--- src/rtl/regfile_wb_arbiter_if.sv ---
// Writeback requester handshakes and register-file write-port signals shared by
// regfile_wb_arbiter (slave side) and the writeback requesters (master side).
interface regfile_wb_arbiter_if #(
    parameter int DATA_W = 32,
    parameter int ADDR_W = 5
);
    logic              req0_valid;
    logic [ADDR_W-1:0] req0_addr;
    logic [DATA_W-1:0] req0_data;
    logic              req0_ready;

    logic              req1_valid;
    logic [ADDR_W-1:0] req1_addr;
    logic [DATA_W-1:0] req1_data;
    logic              req1_ready;

    logic              req2_valid;
    logic [ADDR_W-1:0] req2_addr;
    logic [DATA_W-1:0] req2_data;
    logic              req2_ready;

    logic              rf_we;
    logic [ADDR_W-1:0] rf_addr;
    logic [DATA_W-1:0] rf_wdata;
    logic              busy;

    modport slave (
        input  req0_valid, req0_addr, req0_data,
        input  req1_valid, req1_addr, req1_data,
        input  req2_valid, req2_addr, req2_data,
        output req0_ready, req1_ready, req2_ready,
        output rf_we, rf_addr, rf_wdata, busy
    );

    modport master (
        output req0_valid, req0_addr, req0_data,
        output req1_valid, req1_addr, req1_data,
        output req2_valid, req2_addr, req2_data,
        input  req0_ready, req1_ready, req2_ready,
        input  rf_we, rf_addr, rf_wdata, busy
    );
endinterface

--- src/rtl/regfile_wb_arbiter.sv ---
// Round-robin arbiter sharing the register file write port among ALU, load and debug/CSR writeback.
// Define RF_CLEAR_ON_RESET_EN to compile in the post-reset sweep that zeroes x1..x(NUM_REGS-1).
module regfile_wb_arbiter #(
    parameter int DATA_W   = 32,
    parameter int ADDR_W   = 5,
    parameter int NUM_REGS = 32
) (
    input logic                 clk,
    input logic                 rst,
    regfile_wb_arbiter_if.slave bus
);

    if (NUM_REGS > (1 << ADDR_W) || NUM_REGS < 2) begin : gBadNumRegs
        $error("regfile_wb_arbiter: NUM_REGS does not fit ADDR_W");
    end

`ifdef RF_CLEAR_ON_RESET_EN
    typedef enum logic [0:0] {CLEAR, RUN} state_e;
    localparam state_e RESET_STATE = CLEAR;
    localparam logic [ADDR_W-1:0] LAST_REG = ADDR_W'(NUM_REGS - 1);
`else
    typedef enum logic [0:0] {RUN} state_e;
    localparam state_e RESET_STATE = RUN;
`endif

    state_e            state_q;
    logic [1:0]        ptr_q;
    logic [1:0]        ptr_d;
    logic              rfWe_q;
    logic [ADDR_W-1:0] rfAddr_q;
    logic [DATA_W-1:0] rfWdata_q;
`ifdef RF_CLEAR_ON_RESET_EN
    logic [ADDR_W-1:0] sweepCnt_q;
    logic              sweeping;
`endif

    logic [2:0]        valid;
    logic [2:0]        grant;
    logic [2:0]        cand;
    logic [1:0]        grantIdx;
    logic              grantAny;
    logic [ADDR_W-1:0] selAddr;
    logic [DATA_W-1:0] selData;

    // Search ptr, ptr+1, ptr+2 (mod 3); readies are suppressed during reset and the sweep.
    always_comb begin
        valid    = {bus.req2_valid, bus.req1_valid, bus.req0_valid};
        grant    = 3'b000;
        grantIdx = 2'd0;
        grantAny = 1'b0;
        cand     = 3'd0;
        if (!rst && state_q == RUN) begin
            for (int k = 0; k < 3; k++) begin
                cand = {1'b0, ptr_q} + 3'(k);
                if (cand >= 3'd3) begin
                    cand = cand - 3'd3;
                end
                if (!grantAny && valid[cand[1:0]]) begin
                    grantAny = 1'b1;
                    grantIdx = cand[1:0];
                end
            end
            if (grantAny) begin
                grant[grantIdx] = 1'b1;
            end
        end

        case (grantIdx)
            2'd1: begin
                selAddr = bus.req1_addr;
                selData = bus.req1_data;
            end
            2'd2: begin
                selAddr = bus.req2_addr;
                selData = bus.req2_data;
            end
            default: begin
                selAddr = bus.req0_addr;
                selData = bus.req0_data;
            end
        endcase

        ptr_d = ptr_q;
        if (grantAny) begin
            ptr_d = (grantIdx == 2'd2) ? 2'd0 : grantIdx + 2'd1;
        end
    end

    assign bus.req0_ready = grant[0];
    assign bus.req1_ready = grant[1];
    assign bus.req2_ready = grant[2];

`ifdef RF_CLEAR_ON_RESET_EN
    // Sweep writes are driven in the cycle the counter holds them, so busy drops right after x31.
    assign sweeping     = !rst && state_q == CLEAR;
    assign bus.busy     = rst || state_q == CLEAR;
    assign bus.rf_we    = sweeping ? 1'b1 : rfWe_q;
    assign bus.rf_addr  = sweeping ? sweepCnt_q : rfAddr_q;
    assign bus.rf_wdata = sweeping ? {DATA_W{1'b0}} : rfWdata_q;
`else
    assign bus.busy     = 1'b0;
    assign bus.rf_we    = rfWe_q;
    assign bus.rf_addr  = rfAddr_q;
    assign bus.rf_wdata = rfWdata_q;
`endif

    // Accepted writes appear on the port one cycle later; writes to x0 are granted but dropped.
    always_ff @(posedge clk) begin
        if (rst) begin
            state_q   <= RESET_STATE;
            ptr_q     <= 2'd0;
            rfWe_q    <= 1'b0;
            rfAddr_q  <= '0;
            rfWdata_q <= '0;
`ifdef RF_CLEAR_ON_RESET_EN
            sweepCnt_q <= ADDR_W'(1);
`endif
        end else begin
            rfWe_q <= 1'b0;
            case (state_q)
`ifdef RF_CLEAR_ON_RESET_EN
                CLEAR: begin
                    rfAddr_q   <= sweepCnt_q;
                    rfWdata_q  <= '0;
                    sweepCnt_q <= sweepCnt_q + 1'b1;
                    if (sweepCnt_q == LAST_REG) begin
                        state_q <= RUN;
                    end
                end
`endif
                RUN: begin
                    ptr_q <= ptr_d;
                    if (grantAny && selAddr != '0) begin
                        rfWe_q    <= 1'b1;
                        rfAddr_q  <= selAddr;
                        rfWdata_q <= selData;
                    end
                end
                default: state_q <= RESET_STATE;
            endcase
        end
    end

endmodule

--- src/flat_wrapper.sv ---
// flat-port wrapper written by rule: the top's interface ports become plain ports
module regfile_wb_arbiter_flat 
#(
    parameter int DATA_W   = 32,
    parameter int ADDR_W   = 5,
    parameter int NUM_REGS = 32
)
  (clk, rst, bus_req0_valid, bus_req0_addr, bus_req0_data, bus_req1_valid, bus_req1_addr, bus_req1_data, bus_req2_valid, bus_req2_addr, bus_req2_data, bus_req0_ready, bus_req1_ready, bus_req2_ready, bus_rf_we, bus_rf_addr, bus_rf_wdata, bus_busy);
  regfile_wb_arbiter_if #(.DATA_W(DATA_W), .ADDR_W(ADDR_W)) bus_i ();
  input logic clk;
  input logic rst;
  input wire logic [$bits(bus_i.req0_valid)-1:0] bus_req0_valid;
  input wire logic [$bits(bus_i.req0_addr)-1:0] bus_req0_addr;
  input wire logic [$bits(bus_i.req0_data)-1:0] bus_req0_data;
  input wire logic [$bits(bus_i.req1_valid)-1:0] bus_req1_valid;
  input wire logic [$bits(bus_i.req1_addr)-1:0] bus_req1_addr;
  input wire logic [$bits(bus_i.req1_data)-1:0] bus_req1_data;
  input wire logic [$bits(bus_i.req2_valid)-1:0] bus_req2_valid;
  input wire logic [$bits(bus_i.req2_addr)-1:0] bus_req2_addr;
  input wire logic [$bits(bus_i.req2_data)-1:0] bus_req2_data;
  output wire logic [$bits(bus_i.req0_ready)-1:0] bus_req0_ready;
  output wire logic [$bits(bus_i.req1_ready)-1:0] bus_req1_ready;
  output wire logic [$bits(bus_i.req2_ready)-1:0] bus_req2_ready;
  output wire logic [$bits(bus_i.rf_we)-1:0] bus_rf_we;
  output wire logic [$bits(bus_i.rf_addr)-1:0] bus_rf_addr;
  output wire logic [$bits(bus_i.rf_wdata)-1:0] bus_rf_wdata;
  output wire logic [$bits(bus_i.busy)-1:0] bus_busy;
  assign bus_i.req0_valid = bus_req0_valid;
  assign bus_i.req0_addr = bus_req0_addr;
  assign bus_i.req0_data = bus_req0_data;
  assign bus_i.req1_valid = bus_req1_valid;
  assign bus_i.req1_addr = bus_req1_addr;
  assign bus_i.req1_data = bus_req1_data;
  assign bus_i.req2_valid = bus_req2_valid;
  assign bus_i.req2_addr = bus_req2_addr;
  assign bus_i.req2_data = bus_req2_data;
  assign bus_req0_ready = bus_i.req0_ready;
  assign bus_req1_ready = bus_i.req1_ready;
  assign bus_req2_ready = bus_i.req2_ready;
  assign bus_rf_we = bus_i.rf_we;
  assign bus_rf_addr = bus_i.rf_addr;
  assign bus_rf_wdata = bus_i.rf_wdata;
  assign bus_busy = bus_i.busy;
  regfile_wb_arbiter #(.DATA_W(DATA_W), .ADDR_W(ADDR_W), .NUM_REGS(NUM_REGS)) u_core (.clk(clk), .rst(rst), .bus(bus_i));
endmodule
--- config.mk ---
export PLATFORM = ihp-sg13g2
export DESIGN_NAME = regfile_wb_arbiter_flat
export DESIGN_NICKNAME = d
export VERILOG_FILES = /design/src/rtl/regfile_wb_arbiter_if.sv /design/src/rtl/regfile_wb_arbiter.sv /design/src/flat_wrapper.sv
export SDC_FILE = /design/constraint.sdc
export NUM_CORES = 1
export LEC_CHECK = 0
export BUFFER_PORTS_ARGS = -buffer_cell sg13g2_buf_1
export CAP_MARGIN = 20
export CORE_MARGIN = 22
export CORE_UTILIZATION = 35
export CTS_CLUSTER_DIAMETER = 200
export DETAILED_ROUTE_END_ITERATION = 16
export PLACE_DENSITY = 0.67
export SYNTH_ARGS = -nofsm -noshare
export SYNTH_HDL_FRONTEND = slang
export SYNTH_SLANG_ARGS = --single-unit
--- constraint.sdc ---
create_clock -name clk -period 2.98 [get_ports clk]
set_clock_uncertainty 0.1 [all_clocks]
set_input_delay 0.596 -clock clk [delete_from_list [all_inputs] [get_ports clk]]
set_output_delay 0.596 -clock clk [all_outputs]
set_load 0.02 [all_outputs]
==> results.md, run 1 <==
* Initial Utilization at 0.355
* Reg power frac at 0.611
* GRT Total Usage at 0.0696
* Postcts setup bufs at 0
* Net Switching at between 0.0002 and 0.0003 W
* Syn Area/Cell at 15.6 um^2
* Cts repair resizes at 0
* PwrDens at approximately 220 nW/um^2
* Slew at the pin closest to its max-slew limit at between 0.2 and 0.25 ns
* Rel. slew slack at 0.906
* Max incr delay on CP at ~0.18 ns
* Commonest cells after routing, fill and taps aside: 181 x buf_1, 67 x nand2_1, 40 x dfrbpq_1, 40 x tiehi, 37 x a22oi_1
* Initial antenna violation count at 0
* Hold Crit Class: flop to flop
* Final net count at just over 600
* DIE AREA at between 20000 and 30000 um^2
* DRC at 0
* LEAKAGE at 448 nW
* Placed Area at about 6000 um^2
* Nature of the critical path endpoint: primary output
* Metal3 WL post-DR at about 5900 um
* 1st-pass router iterations at 4
* WHS Path Cells at 2
* Register area share after synthesis at 0.426
* FMAX at ~470 MHz
* Final number of setup-violating endpoints at 0
* CP Class: primary input to primary output
* GRT overflow at 0
* Max Fanout on Critical Path at 8
* WP buf/inv at 4
* Clk pwr share at 0.167
* Ports at 158
* Delay-heaviest family, CP: buffers and inverters
* Final Hold Slack at between 0.2 and 0.25 ns
* Worst skew pair latency at about 0.22 ns
* Ys Warns at 1
* Post-route Metal2 wirelength at around 6700 um
* CTS root buffer: buf_4
* CP required at ~2.3 ns
* Routability cong. at approximately 0.6
* Post-CTS Hold Fix Bufs at 0
* Core Area at roughly 13000 um^2
* Internal power at approximately 0.0011 W
* Routed via count at around 2600
* Sw Ratio at 0.219
* Post-route ant nets at 0
* Highest routed layer: Metal4
* Comb power frac at 0.223
* Critical Path AT at between 1 and 1.5 ns
* DR iter-0 viols at 96
* Layout area overhead at 32.9%
* Final period utilization at 0.721
* Yosys reg bits at 40
* Peak supply drop at around 1.6 mV
* H-tree depth at 3
* Number of global-route vias before repair at 2746
* WL Metal4 at approximately 94 um
* Mapped cell area at ~4600 um^2
* Chip height at 159 um
* CTS tree: done
* Finished Cell Area at 6120 um^2
* Status: complete, no violations
* Max Cap Viol at 0
* Slowest CP cell: buf_1
* Clock Tree Buf Depth at 2
* CTS Buf Count at 9
* Share of post-route cells with drive strength above 1 at 0.0377
* Setup TNS Final at 0 ns
* Antenna Cells at 0
* Largest net degree at the start of global routing at 9
* FF-to-FF path depth at 11
* Crit path top cell by count: buf_1
* Critical path depth at 7
* Count of cell types in the netlist at 31
* Rows at 30
* Global-route wire length before repair at 19600 um
* Final Hold Vio Count at 0
* Max-fanout violation count at 0
* Max-slew violations at 0
* Half-perimeter wire length after placement at approximately 11000 um
* Ys flop type: dfrbpq_1
* Wirelength per Cell at between 20 and 30 um
* Leading cell type in the layout, fill and taps excluded: buf_1
* Crit-path cells: buf_1, nor2b_1, o21ai_1, nand2_2, inv_2, buf_1, buf_1
* Worst setup SP type: primary input
* Post-Synthesis Cells at 295
* Clk sinks at 40
* Die Width at approximately 160 um
* Crit path time final at between 2 and 2.5 ns
* Clock-pin slew on the worst setup and hold paths at about 0.040 ns
* Number of tapcells at 0
* Avg Vias per Cell at just over 5
* RSZ-0062 raised after global routing: false
* Filler cells at 820
* Count of input and output buffers at between 150 and 200
* WL final at ~13000 um
==> final cells by class <==
type	instances	area [um^2]	area share
clock buffer	9	131	0.0214
sequential	40	1960	0.320
multi-input combinational	227	2370	0.388
inverter	5	34.5	0.00564
tie	41	298	0.0487
timing repair buffer	182	1320	0.216
==> kinds of logic (layout without fill, tap and decap cells) <==
family	after synthesis	count (layout)	share of synthesized area
simple gates	137	137	0.248
mux	35	35	0.138
buf+inv	26	196	0.0556
compound gates	55	55	0.129
flops	40	40	0.426
other cells	2	41	0.00316
==> state kept, by name, summed over array words and instances (netlist names) <==
signal               flops
u_core.bus.rf_addr       5
u_core.bus.rf_wdata     32
u_core.bus.rf_we         1
u_core.ptr_q             2
==> power by group through the flow <==
stage | clock network, W | registers [W] | logic [W]
after floorplan | 0 | 0.000869 | 0.000163
after global placement | 0 | 0.000835 | 0.000298
after detailed placement | 0 | 0.000837 | 0.000304
after CTS | 0.000238 | 0.000829 | 0.000305
after global routing | 0.000259 | 0.000834 | 0.000333
final | 0.000226 | 0.000828 | 0.000302
==> layer usage <==
metal   GRT usage  vias to the layer above
Metal1          -                     1427
Metal2      0.169                     1108
Metal3      0.115                       31
Metal4          0                        0
Metal5          0                        -
==> cell usage after synthesis, types with 2 or more instances <==
master	n	area share
nand2_1	67	0.11
dfrbpq_1	40	0.43
a22oi_1	37	0.087
mux2_1	35	0.14
nor2b_1	34	0.067
buf_1	15	0.024
nand3_1	8	0.016
o21ai_1	8	0.016
nand2b_1	6	0.012
and2_1	5	0.0099
or2_1	5	0.0099
a21oi_1	4	0.0079
buf_8	4	0.021
nor2_1	4	0.0063
inv_1	3	0.0035
a21o_1	2	0.0055
a221oi_1	2	0.0063
and3_2	2	0.0055
buf_2	2	0.0039
==> worst register-to-register path, stage delays in order (launching register included) <==
cell	delay (ns)
dfrbpq_1	0.24
nand2b_2	0.13
a21o_1	0.11
a21o_2	0.15
inv_4	0.05
buf_1	0.14
nor2_1	0.20
buf_1	0.24
buf_1	0.22
nand2_1	0.09
nand2_1	0.05
mux2_1	0.09
==> path summary, 6_finish.rpt <==
check,start,endpoint,slack (ns)
worst max-delay path,bus_req2_valid,bus_req1_ready,0.83
worst min-delay path,u_core.bus.rf_addr[3]$_SDFFE_PP0P_,u_core.bus.rf_addr[3]$_SDFFE_PP0P_,0.22
worst max register to register,u_core.ptr_q[1]$_SDFFE_PP0P_,u_core.bus.rf_wdata[14]$_SDFFE_PP0P_,1.05
worst min register to register,u_core.bus.rf_addr[3]$_SDFFE_PP0P_,u_core.bus.rf_addr[3]$_SDFFE_PP0P_,0.22
==> per-stage QoR <==
| step | setup WS, ns | total power, W | utilization | instances |
|---|---|---|---|---|
| finish | 0.830 | 0.00136 | 0.472 | 504 |
| global route | 0.631 | 0.00142 | 0.472 | 504 |
| detailed placement | 0.578 | 0.00114 | 0.462 | 495 |
| CTS | 0.806 | 0.00137 | 0.472 | 504 |
| floorplan | 1.05 | 0.00103 | - | 334 |
| global placement | 0.710 | 0.00113 | 0.462 | 495 |
Power figures use the tool's default switching activity.
==> run 2, diff against run 1 <==
==> constraint.sdc (replaced) <==
create_clock -name clk -period 2 [get_ports clk]
set_clock_uncertainty 0.1 [all_clocks]
set_input_delay 0.4 -clock clk [delete_from_list [all_inputs] [get_ports clk]]
set_output_delay 0.4 -clock clk [all_outputs]
set_load 0.02 [all_outputs]
==> run 2 against run 1 <==
Combinational power increased by 54%; setup slack lost 0.72 ns; sequential share of layout area fell by 0.47 points; first-iteration DRC count fell by 6.3%; worst hold slack worse by 0.0062 ns; non-clock buffer count increased by 4.
==> results.md, run 2 (same netlist as run 1, synthesis figures left out) <==
* Final period utilization at 0.945
* GRT overflow at 0 (unchanged)
* CTS root buffer: buf_4 (unchanged)
* DR iter-0 viols at 90 (was 96)
* DRC at 0 (unchanged)
* Filler cells at 806 (was 820)
* Worst Hold End: u_core.bus.rf_addr[2]$_SDFFE_PP0P_ (was u_core.bus.rf_addr[3]$_SDFFE_PP0P_)
* CTS tree: done (unchanged)
* Final Hold Slack at 0.219 ns (was 0.225 ns)
* Nature of the critical path endpoint: primary output (unchanged)
* Wirelength per Cell at 25.0 um (was 25.3 um)
* Ports at 158 (unchanged)
* Dpl cells at 499 (was 495)
* PwrDens at 329 nW/um^2 (was 222 nW/um^2)
* Worst R2R Start: u_core.ptr_q[1]$_SDFFE_PP0P_ (unchanged)
* Largest net degree at the start of global routing at 9 (unchanged)
* Routed via count at 2578 (was 2566)
* Hold Crit Class: flop to flop (unchanged)
* DIE AREA at 25200 um^2 (unchanged)
* Leading cell type in the layout, fill and taps excluded: buf_1 (unchanged)
* Post-CTS Hold Fix Bufs at 0 (unchanged)
* Commonest cells after routing, fill and taps aside: 178 x buf_1, 67 x nand2_1, 40 x dfrbpq_1, 40 x tiehi, 37 x a22oi_1 (was 181 x buf_1, 67 x nand2_1, 40 x dfrbpq_1, 40 x tiehi, 37 x a22oi_1)
* WL final at 12700 um (about the same)
* Clock-pin slew on the worst setup and hold paths at 0.05 ns (was 0.04 ns)
* Post-route ant nets at 0 (unchanged)
* Core Area at 13000 um^2 (unchanged)
* Placed Area at 6080 um^2 (was 5990 um^2)
* Initial Utilization at 0.355 (unchanged)
* Peak supply drop at 4.76 mV (was 1.55 mV)
* Final number of setup-violating endpoints at 0 (unchanged)
* CP required at 1.50 ns (was 2.28 ns)
* Status: complete, no violations (unchanged)
* Final Hold Vio Count at 0 (unchanged)
* H-tree depth at 3 (unchanged)
* Number of global-route vias before repair at 2805 (was 2746)
* FMAX at approximately 530 MHz
* Half-perimeter wire length after placement at 11000 um (was 11200 um)
* GRT Total Usage at 0.0690 (was 0.0696)
* Worst setup SP type: primary input (unchanged)
* Count of non-filler cells in the finished layout at 508 (was 504)
* Antenna Cells at 0 (unchanged)
* Postcts setup bufs at 0 (unchanged)
* Max Cap Viol at 0 (unchanged)
* Layout area overhead at 34.9% (was 32.9%)
* RSZ-0062 raised after global routing: false (unchanged)
* Max Fanout on Critical Path at 8 (unchanged)
* Max-slew violations at 0 (unchanged)
* CP Class: primary input to primary output (unchanged)
* WHS Path Cells at 2 (unchanged)
* Final net count at 626 (was 622)
* Worst skew pair latency at 0.23 ns (was 0.22 ns)
* Count of input and output buffers at 156 (unchanged)
* Max-fanout violation count at 0 (unchanged)
* Routability cong. at 0.621 (was 0.615)
* LEAKAGE at 445 nW (was 448 nW)
* Initial antenna violation count at 0 (unchanged)
* Clk sinks at 40 (unchanged)
* Share of post-route cells with drive strength above 1 at 0.0512 (was 0.0377)
* R2R Path End: u_core.bus.rf_wdata[5]$_SDFFE_PP0P_ (was u_core.bus.rf_wdata[14]$_SDFFE_PP0P_)
* Rows at 30 (unchanged)
* Global-route wire length before repair at 19400 um (was 19600 um)
* CTS Buf Count at 9 (unchanged)
* Finished Cell Area at 6210 um^2 (was 6120 um^2)
* Rel. slew slack at 0.883 (was 0.906)
* Number of tapcells at 0 (unchanged)
* Max reg flops at 32 (unchanged)
* Crit path time final at 1.89 ns
* Clock Tree Buf Depth at 2 (unchanged)
* Worst reg-to-reg setup slack at 0.21 ns (was 1.05 ns)
* FF-to-FF path depth at 9 (was 11)
* Cts repair resizes at 0 (unchanged)
* Chip height at 159 um (unchanged)
* Fin util at 0.479 (was 0.472)
* Critical Path AT at 1.39 ns (was 1.45 ns)
* Slew at the pin closest to its max-slew limit at 0.292 ns (was 0.235 ns)
* Worst hold start: u_core.bus.rf_addr[2]$_SDFFE_PP0P_ (was u_core.bus.rf_addr[3]$_SDFFE_PP0P_)
* Setup TNS Final at 0 ns (unchanged)
* Avg Vias per Cell at 5.07 (was 5.09)
* Die Width at 159 um (unchanged)
* 1st-pass router iterations at 4 (unchanged)
-- run 2: changes by cell type in the layout (fill, tap and decap cells not counted) --
cell	delta
buf_1	-3
buf_4	+1
buf_8	+3
buf_2	+3
-- run 2: worst max path at each step --
stage	slack, ns	from	to	cells past startpoint
after detailed placement	-0.03	bus_req2_valid	u_core.bus.rf_wdata[13]$_SDFFE_PP0P_	12
after floorplan	0.28	bus_req2_valid	u_core.bus.rf_wdata[10]$_SDFFE_PP0P_	10
after CTS	0.12	bus_req2_valid	bus_req1_ready	8
after global routing	0.04	bus_req2_valid	bus_req1_ready	8
final	0.11	bus_req2_valid	bus_req1_ready	8
after global placement	0.02	bus_req2_valid	u_core.bus.rf_wdata[11]$_SDFFE_PP0P_	12
-- run 2: power by group --
part	internal [W]	switching (W)	total, W
logic	0.000223	0.000241	0.000464
registers	0.00120	0.0000297	0.00123
clock network	0.000165	0.000181	0.000346
-- run 2: worst max-delay path, cell delays in order --
cell	delay [ns]
buf_1	0.08
nor2b_1	0.09
o21ai_1	0.11
nand2_2	0.10
inv_2	0.09
buf_1	0.17
buf_1	0.18
buf_1	0.15
-- run 2: layout make-up --
class                   count  area (um^2)  area share
clock buffers               9          131      0.0210
inverters                   5         34.5     0.00555
multi-input cells         227         2370       0.382
flip-flops and latches     40         1960       0.316
tie cells                  41          298      0.0479
repair buffers            186         1410       0.228
-- run 2: per-layer routing --
layer / up-vias / wire length (um) / GRT usage
Metal5: - / 0 / 0
Metal4: 0 / 99 / 0
Metal3: 26 / 6070 / 0.118
Metal2: 1120 / 6550 / 0.163
Metal1: 1432 / - / -
-- run 2: stage by stage --
step | total power, W | setup WS [ns]
final | 0.00204 | 0.110
after global routing | 0.00214 | 0.0386
after CTS | 0.00206 | 0.122
after detailed placement | 0.00171 | -0.0320
after global placement | 0.00170 | 0.0224
after floorplan | 0.00154 | 0.282
==> run 3, diff against run 2 <==
==> constraint.sdc (replaced) <==
create_clock -name clk -period 2.25 [get_ports clk]
set_clock_uncertainty 0.1 [all_clocks]
set_input_delay 0.45 -clock clk [delete_from_list [all_inputs] [get_ports clk]]
set_output_delay 0.45 -clock clk [all_outputs]
set_load 0.02 [all_outputs]
==> run 3 against run 2 <==
Die area is the same; worst hold slack lost 0.0054 ns; non-clock buffer count shrank 3; register-to-register slack gained 0.21 ns; sequential power shrank 11%; critical path depth grew 2; power shrank 12%; cell count shrank 0.59%; design area shrank 0.79%; sequential share of layout area grew 0.25 points; critical path type is now primary input to flop; critical endpoint is now u_core.bus.rf_wdata[5]$_SDFFE_PP0P_; largest cell class unchanged; largest power group unchanged; highest routed layer unchanged.
==> results.md, run 3 (same netlist as run 1, synthesis figures left out) <==
* Global-route wire length before repair at 19500 um (was 19400 um)
* Worst setup SP type: primary input (unchanged)
* CP required at 2.25 ns (was 1.50 ns)
* Final number of setup-violating endpoints at 0 (unchanged)
* RSZ-0062 raised after global routing: false (unchanged)
* Antenna Cells at 0 (unchanged)
* Ports at 158 (unchanged)
* DIE AREA at 25200 um^2 (unchanged)
* Clk pwr share at 0.166 (was 0.170)
* Routed via count at 2587 (was 2578)
* Core Area at 13000 um^2 (unchanged)
* Rows at 30 (unchanged)
* Final period utilization at 0.827
* Die Width at 159 um (unchanged)
* Net Switching at 0.000391 W (was 0.000452 W)
* Hold Crit Class: flop to flop (unchanged)
* FF-to-FF path depth at 11 (was 9)
* Status: complete, no violations (unchanged)
* FMAX at roughly 540 MHz
* Crit path time final at between 1.5 and 2 ns
* CTS Buf Count at 9 (unchanged)
* Clock Tree Buf Depth at 2 (unchanged)
* Crit path to: u_core.bus.rf_wdata[5]$_SDFFE_PP0P_ (was bus_req1_ready)
* Worst skew pair latency at 0.22 ns (was 0.23 ns)
* Max reg flops at 32 (unchanged)
* Half-perimeter wire length after placement at 10900 um (was 11000 um)
* Initial antenna violation count at 0 (unchanged)
* Max-slew violations at 0 (unchanged)
* 1st-pass router iterations at 4 (unchanged)
* Filler cells at 784 (was 806)
* Critical Path AT at 1.87 ns (was 1.39 ns)
* Grt peak-use layer: Metal2 (unchanged)
* Rel. slew slack at 0.911 (was 0.883)
* Count of input and output buffers at 156 (unchanged)
* Slew at the pin closest to its max-slew limit at 0.223 ns (was 0.292 ns)
* Sw Ratio at 0.217 (was 0.221)
* Metal2 Usage GRT at 0.167 (was 0.163)
* Max Fanout on Critical Path at 8 (unchanged)
* Worst reg-to-reg setup slack at 0.42 ns (was 0.21 ns)
* Max-fanout violation count at 0 (unchanged)
* Commonest cells after routing, fill and taps aside: 179 x buf_1, 67 x nand2_1, 40 x dfrbpq_1, 40 x tiehi, 37 x a22oi_1 (was 178 x buf_1, 67 x nand2_1, 40 x dfrbpq_1, 40 x tiehi, 37 x a22oi_1)
* WL final at 12500 um (was 12700 um)
* Fin util at 0.475 (was 0.479)
* Metal4 Use GR at 0 (unchanged)
* Clock-pin slew on the worst setup and hold paths at 0.04 ns (was 0.05 ns)
* Postcts setup bufs at 0 (unchanged)
* Pre-CTS WS at 0.163 ns (was -0.0320 ns)
* CTS root buffer: buf_4 (unchanged)
* R2R Path End: u_core.bus.rf_wdata[24]$_SDFFE_PP0P_ (was u_core.bus.rf_wdata[5]$_SDFFE_PP0P_)
* Initial Utilization at 0.355 (unchanged)
* DR iter-0 viols at 138 (was 90)
* Wirelength per Cell at 24.8 um (was 25.0 um)
* Avg Vias per Cell at 5.12 (was 5.07)
* Clk sinks at 40 (unchanged)
* Setup TNS Final at 0 ns (unchanged)
* Leading cell type in the layout, fill and taps excluded: buf_1 (unchanged)
* Final net count at 623 (was 626)
* CTS tree: done (unchanged)
* Cts repair resizes at 0 (unchanged)
* DRC at 0 (unchanged)
* H-tree depth at 3 (unchanged)
* Post-CTS Hold Fix Bufs at 0 (unchanged)
* Reg power frac at 0.609 (was 0.603)
* Peak supply drop at 8.29 mV (was 4.76 mV)
* Nature of the critical path endpoint: flop (was primary output)
* Comb power frac at 0.224 (was 0.227)
* GRT overflow at 0 (unchanged)
* LEAKAGE at 453 nW (was 445 nW)
* Share of post-route cells with drive strength above 1 at 0.0436 (was 0.0512)
* GRT Total Usage at 0.0686 (was 0.0690)
* Final Hold Vio Count at 0 (unchanged)
* CP Class: primary input to flop (was primary input to primary output)
* Metal3 usage at 0.113 (was 0.118)
* Largest net degree at the start of global routing at 9 (unchanged)
* Max Cap Viol at 0 (unchanged)
* Internal power at 0.00141 W (was 0.00159 W)
* Number of tapcells at 0 (unchanged)
* Routability cong. at 0.618 (was 0.621)
* Setup crit start: bus_req0_valid (was bus_req2_valid)
* Worst R2R Start: u_core.ptr_q[1]$_SDFFE_PP0P_ (unchanged)
* Chip height at 159 um (unchanged)
* Layout area overhead at 33.8% (was 34.9%)
* Setup ws final at 0.388 ns (was 0.110 ns)
* Post-route ant nets at 0 (unchanged)
* PwrDens at 292 nW/um^2 (was 329 nW/um^2)
* Number of global-route vias before repair at 2791 (was 2805)
==> run 3: worst max-delay path, stage by stage <==
cell	delay, ns
buf_1	0.11
nor2b_1	0.11
nor3_2	0.09
nand2_2	0.11
inv_2	0.11
a22oi_1	0.12
and3_2	0.13
a21oi_2	0.17
buf_1	0.26
mux2_1	0.21
==> run 3: worst min-delay path by stage <==
stage | start | end | slack, ns | depth (start not counted)
after global placement | u_core.bus.rf_addr[2]$_SDFFE_PP0P_ | u_core.bus.rf_addr[2]$_SDFFE_PP0P_ | 0.20 | 2
after detailed placement | u_core.bus.rf_addr[2]$_SDFFE_PP0P_ | u_core.bus.rf_addr[2]$_SDFFE_PP0P_ | 0.20 | 2
after floorplan | u_core.ptr_q[0]$_SDFFE_PP0P_ | u_core.ptr_q[0]$_SDFFE_PP0P_ | 0.22 | 2
final | u_core.bus.rf_addr[2]$_SDFFE_PP0P_ | u_core.bus.rf_addr[2]$_SDFFE_PP0P_ | 0.21 | 2
after CTS | u_core.bus.rf_addr[2]$_SDFFE_PP0P_ | u_core.bus.rf_addr[2]$_SDFFE_PP0P_ | 0.22 | 2
after global routing | u_core.bus.rf_addr[2]$_SDFFE_PP0P_ | u_core.bus.rf_addr[2]$_SDFFE_PP0P_ | 0.24 | 2
==> run 3: routing by layer <==
metal | wire length (um) | vias to the layer above | part of all wire
Metal5 | 0 | - | 0
Metal2 | 6500 | 1135 | 0.52
Metal3 | 5930 | 23 | 0.47
Metal1 | - | 1429 | -
Metal4 | 100 | 0 | 0.0080
==> run 3: area by class of cell <==
class,instances,area [um^2],area share
Multi-Input combinational cell,227,2370,0.385
Inverter,5,34.5,0.00560
Clock buffer,9,131,0.0212
Sequential cell,40,1960,0.318
Tie cell,41,298,0.0483
Timing Repair Buffer,183,1360,0.222
==> run 3: per-stage QoR <==
stage / instances / area (um^2) / power [W] / hold WS [ns]
finish: 505 / 6160 / 0.00180 / 0.213
detailed placement: 496 / 6030 / 0.00152 / 0.203
global placement: 496 / 6030 / 0.00151 / 0.200
floorplan: 334 / 4880 / 0.00137 / 0.219
global route: 505 / 6160 / 0.00189 / 0.238
CTS: 505 / 6160 / 0.00182 / 0.218
==> run 3: power by group through the flow <==
stage               Clock, W  Sequential (W)  Combinational, W
floorplan                  0         0.00115          0.000216
global placement           0         0.00111          0.000400
detailed placement         0         0.00111          0.000407
CTS                 0.000314         0.00110          0.000408
global route        0.000340         0.00110          0.000445
finish              0.000300         0.00110          0.000404
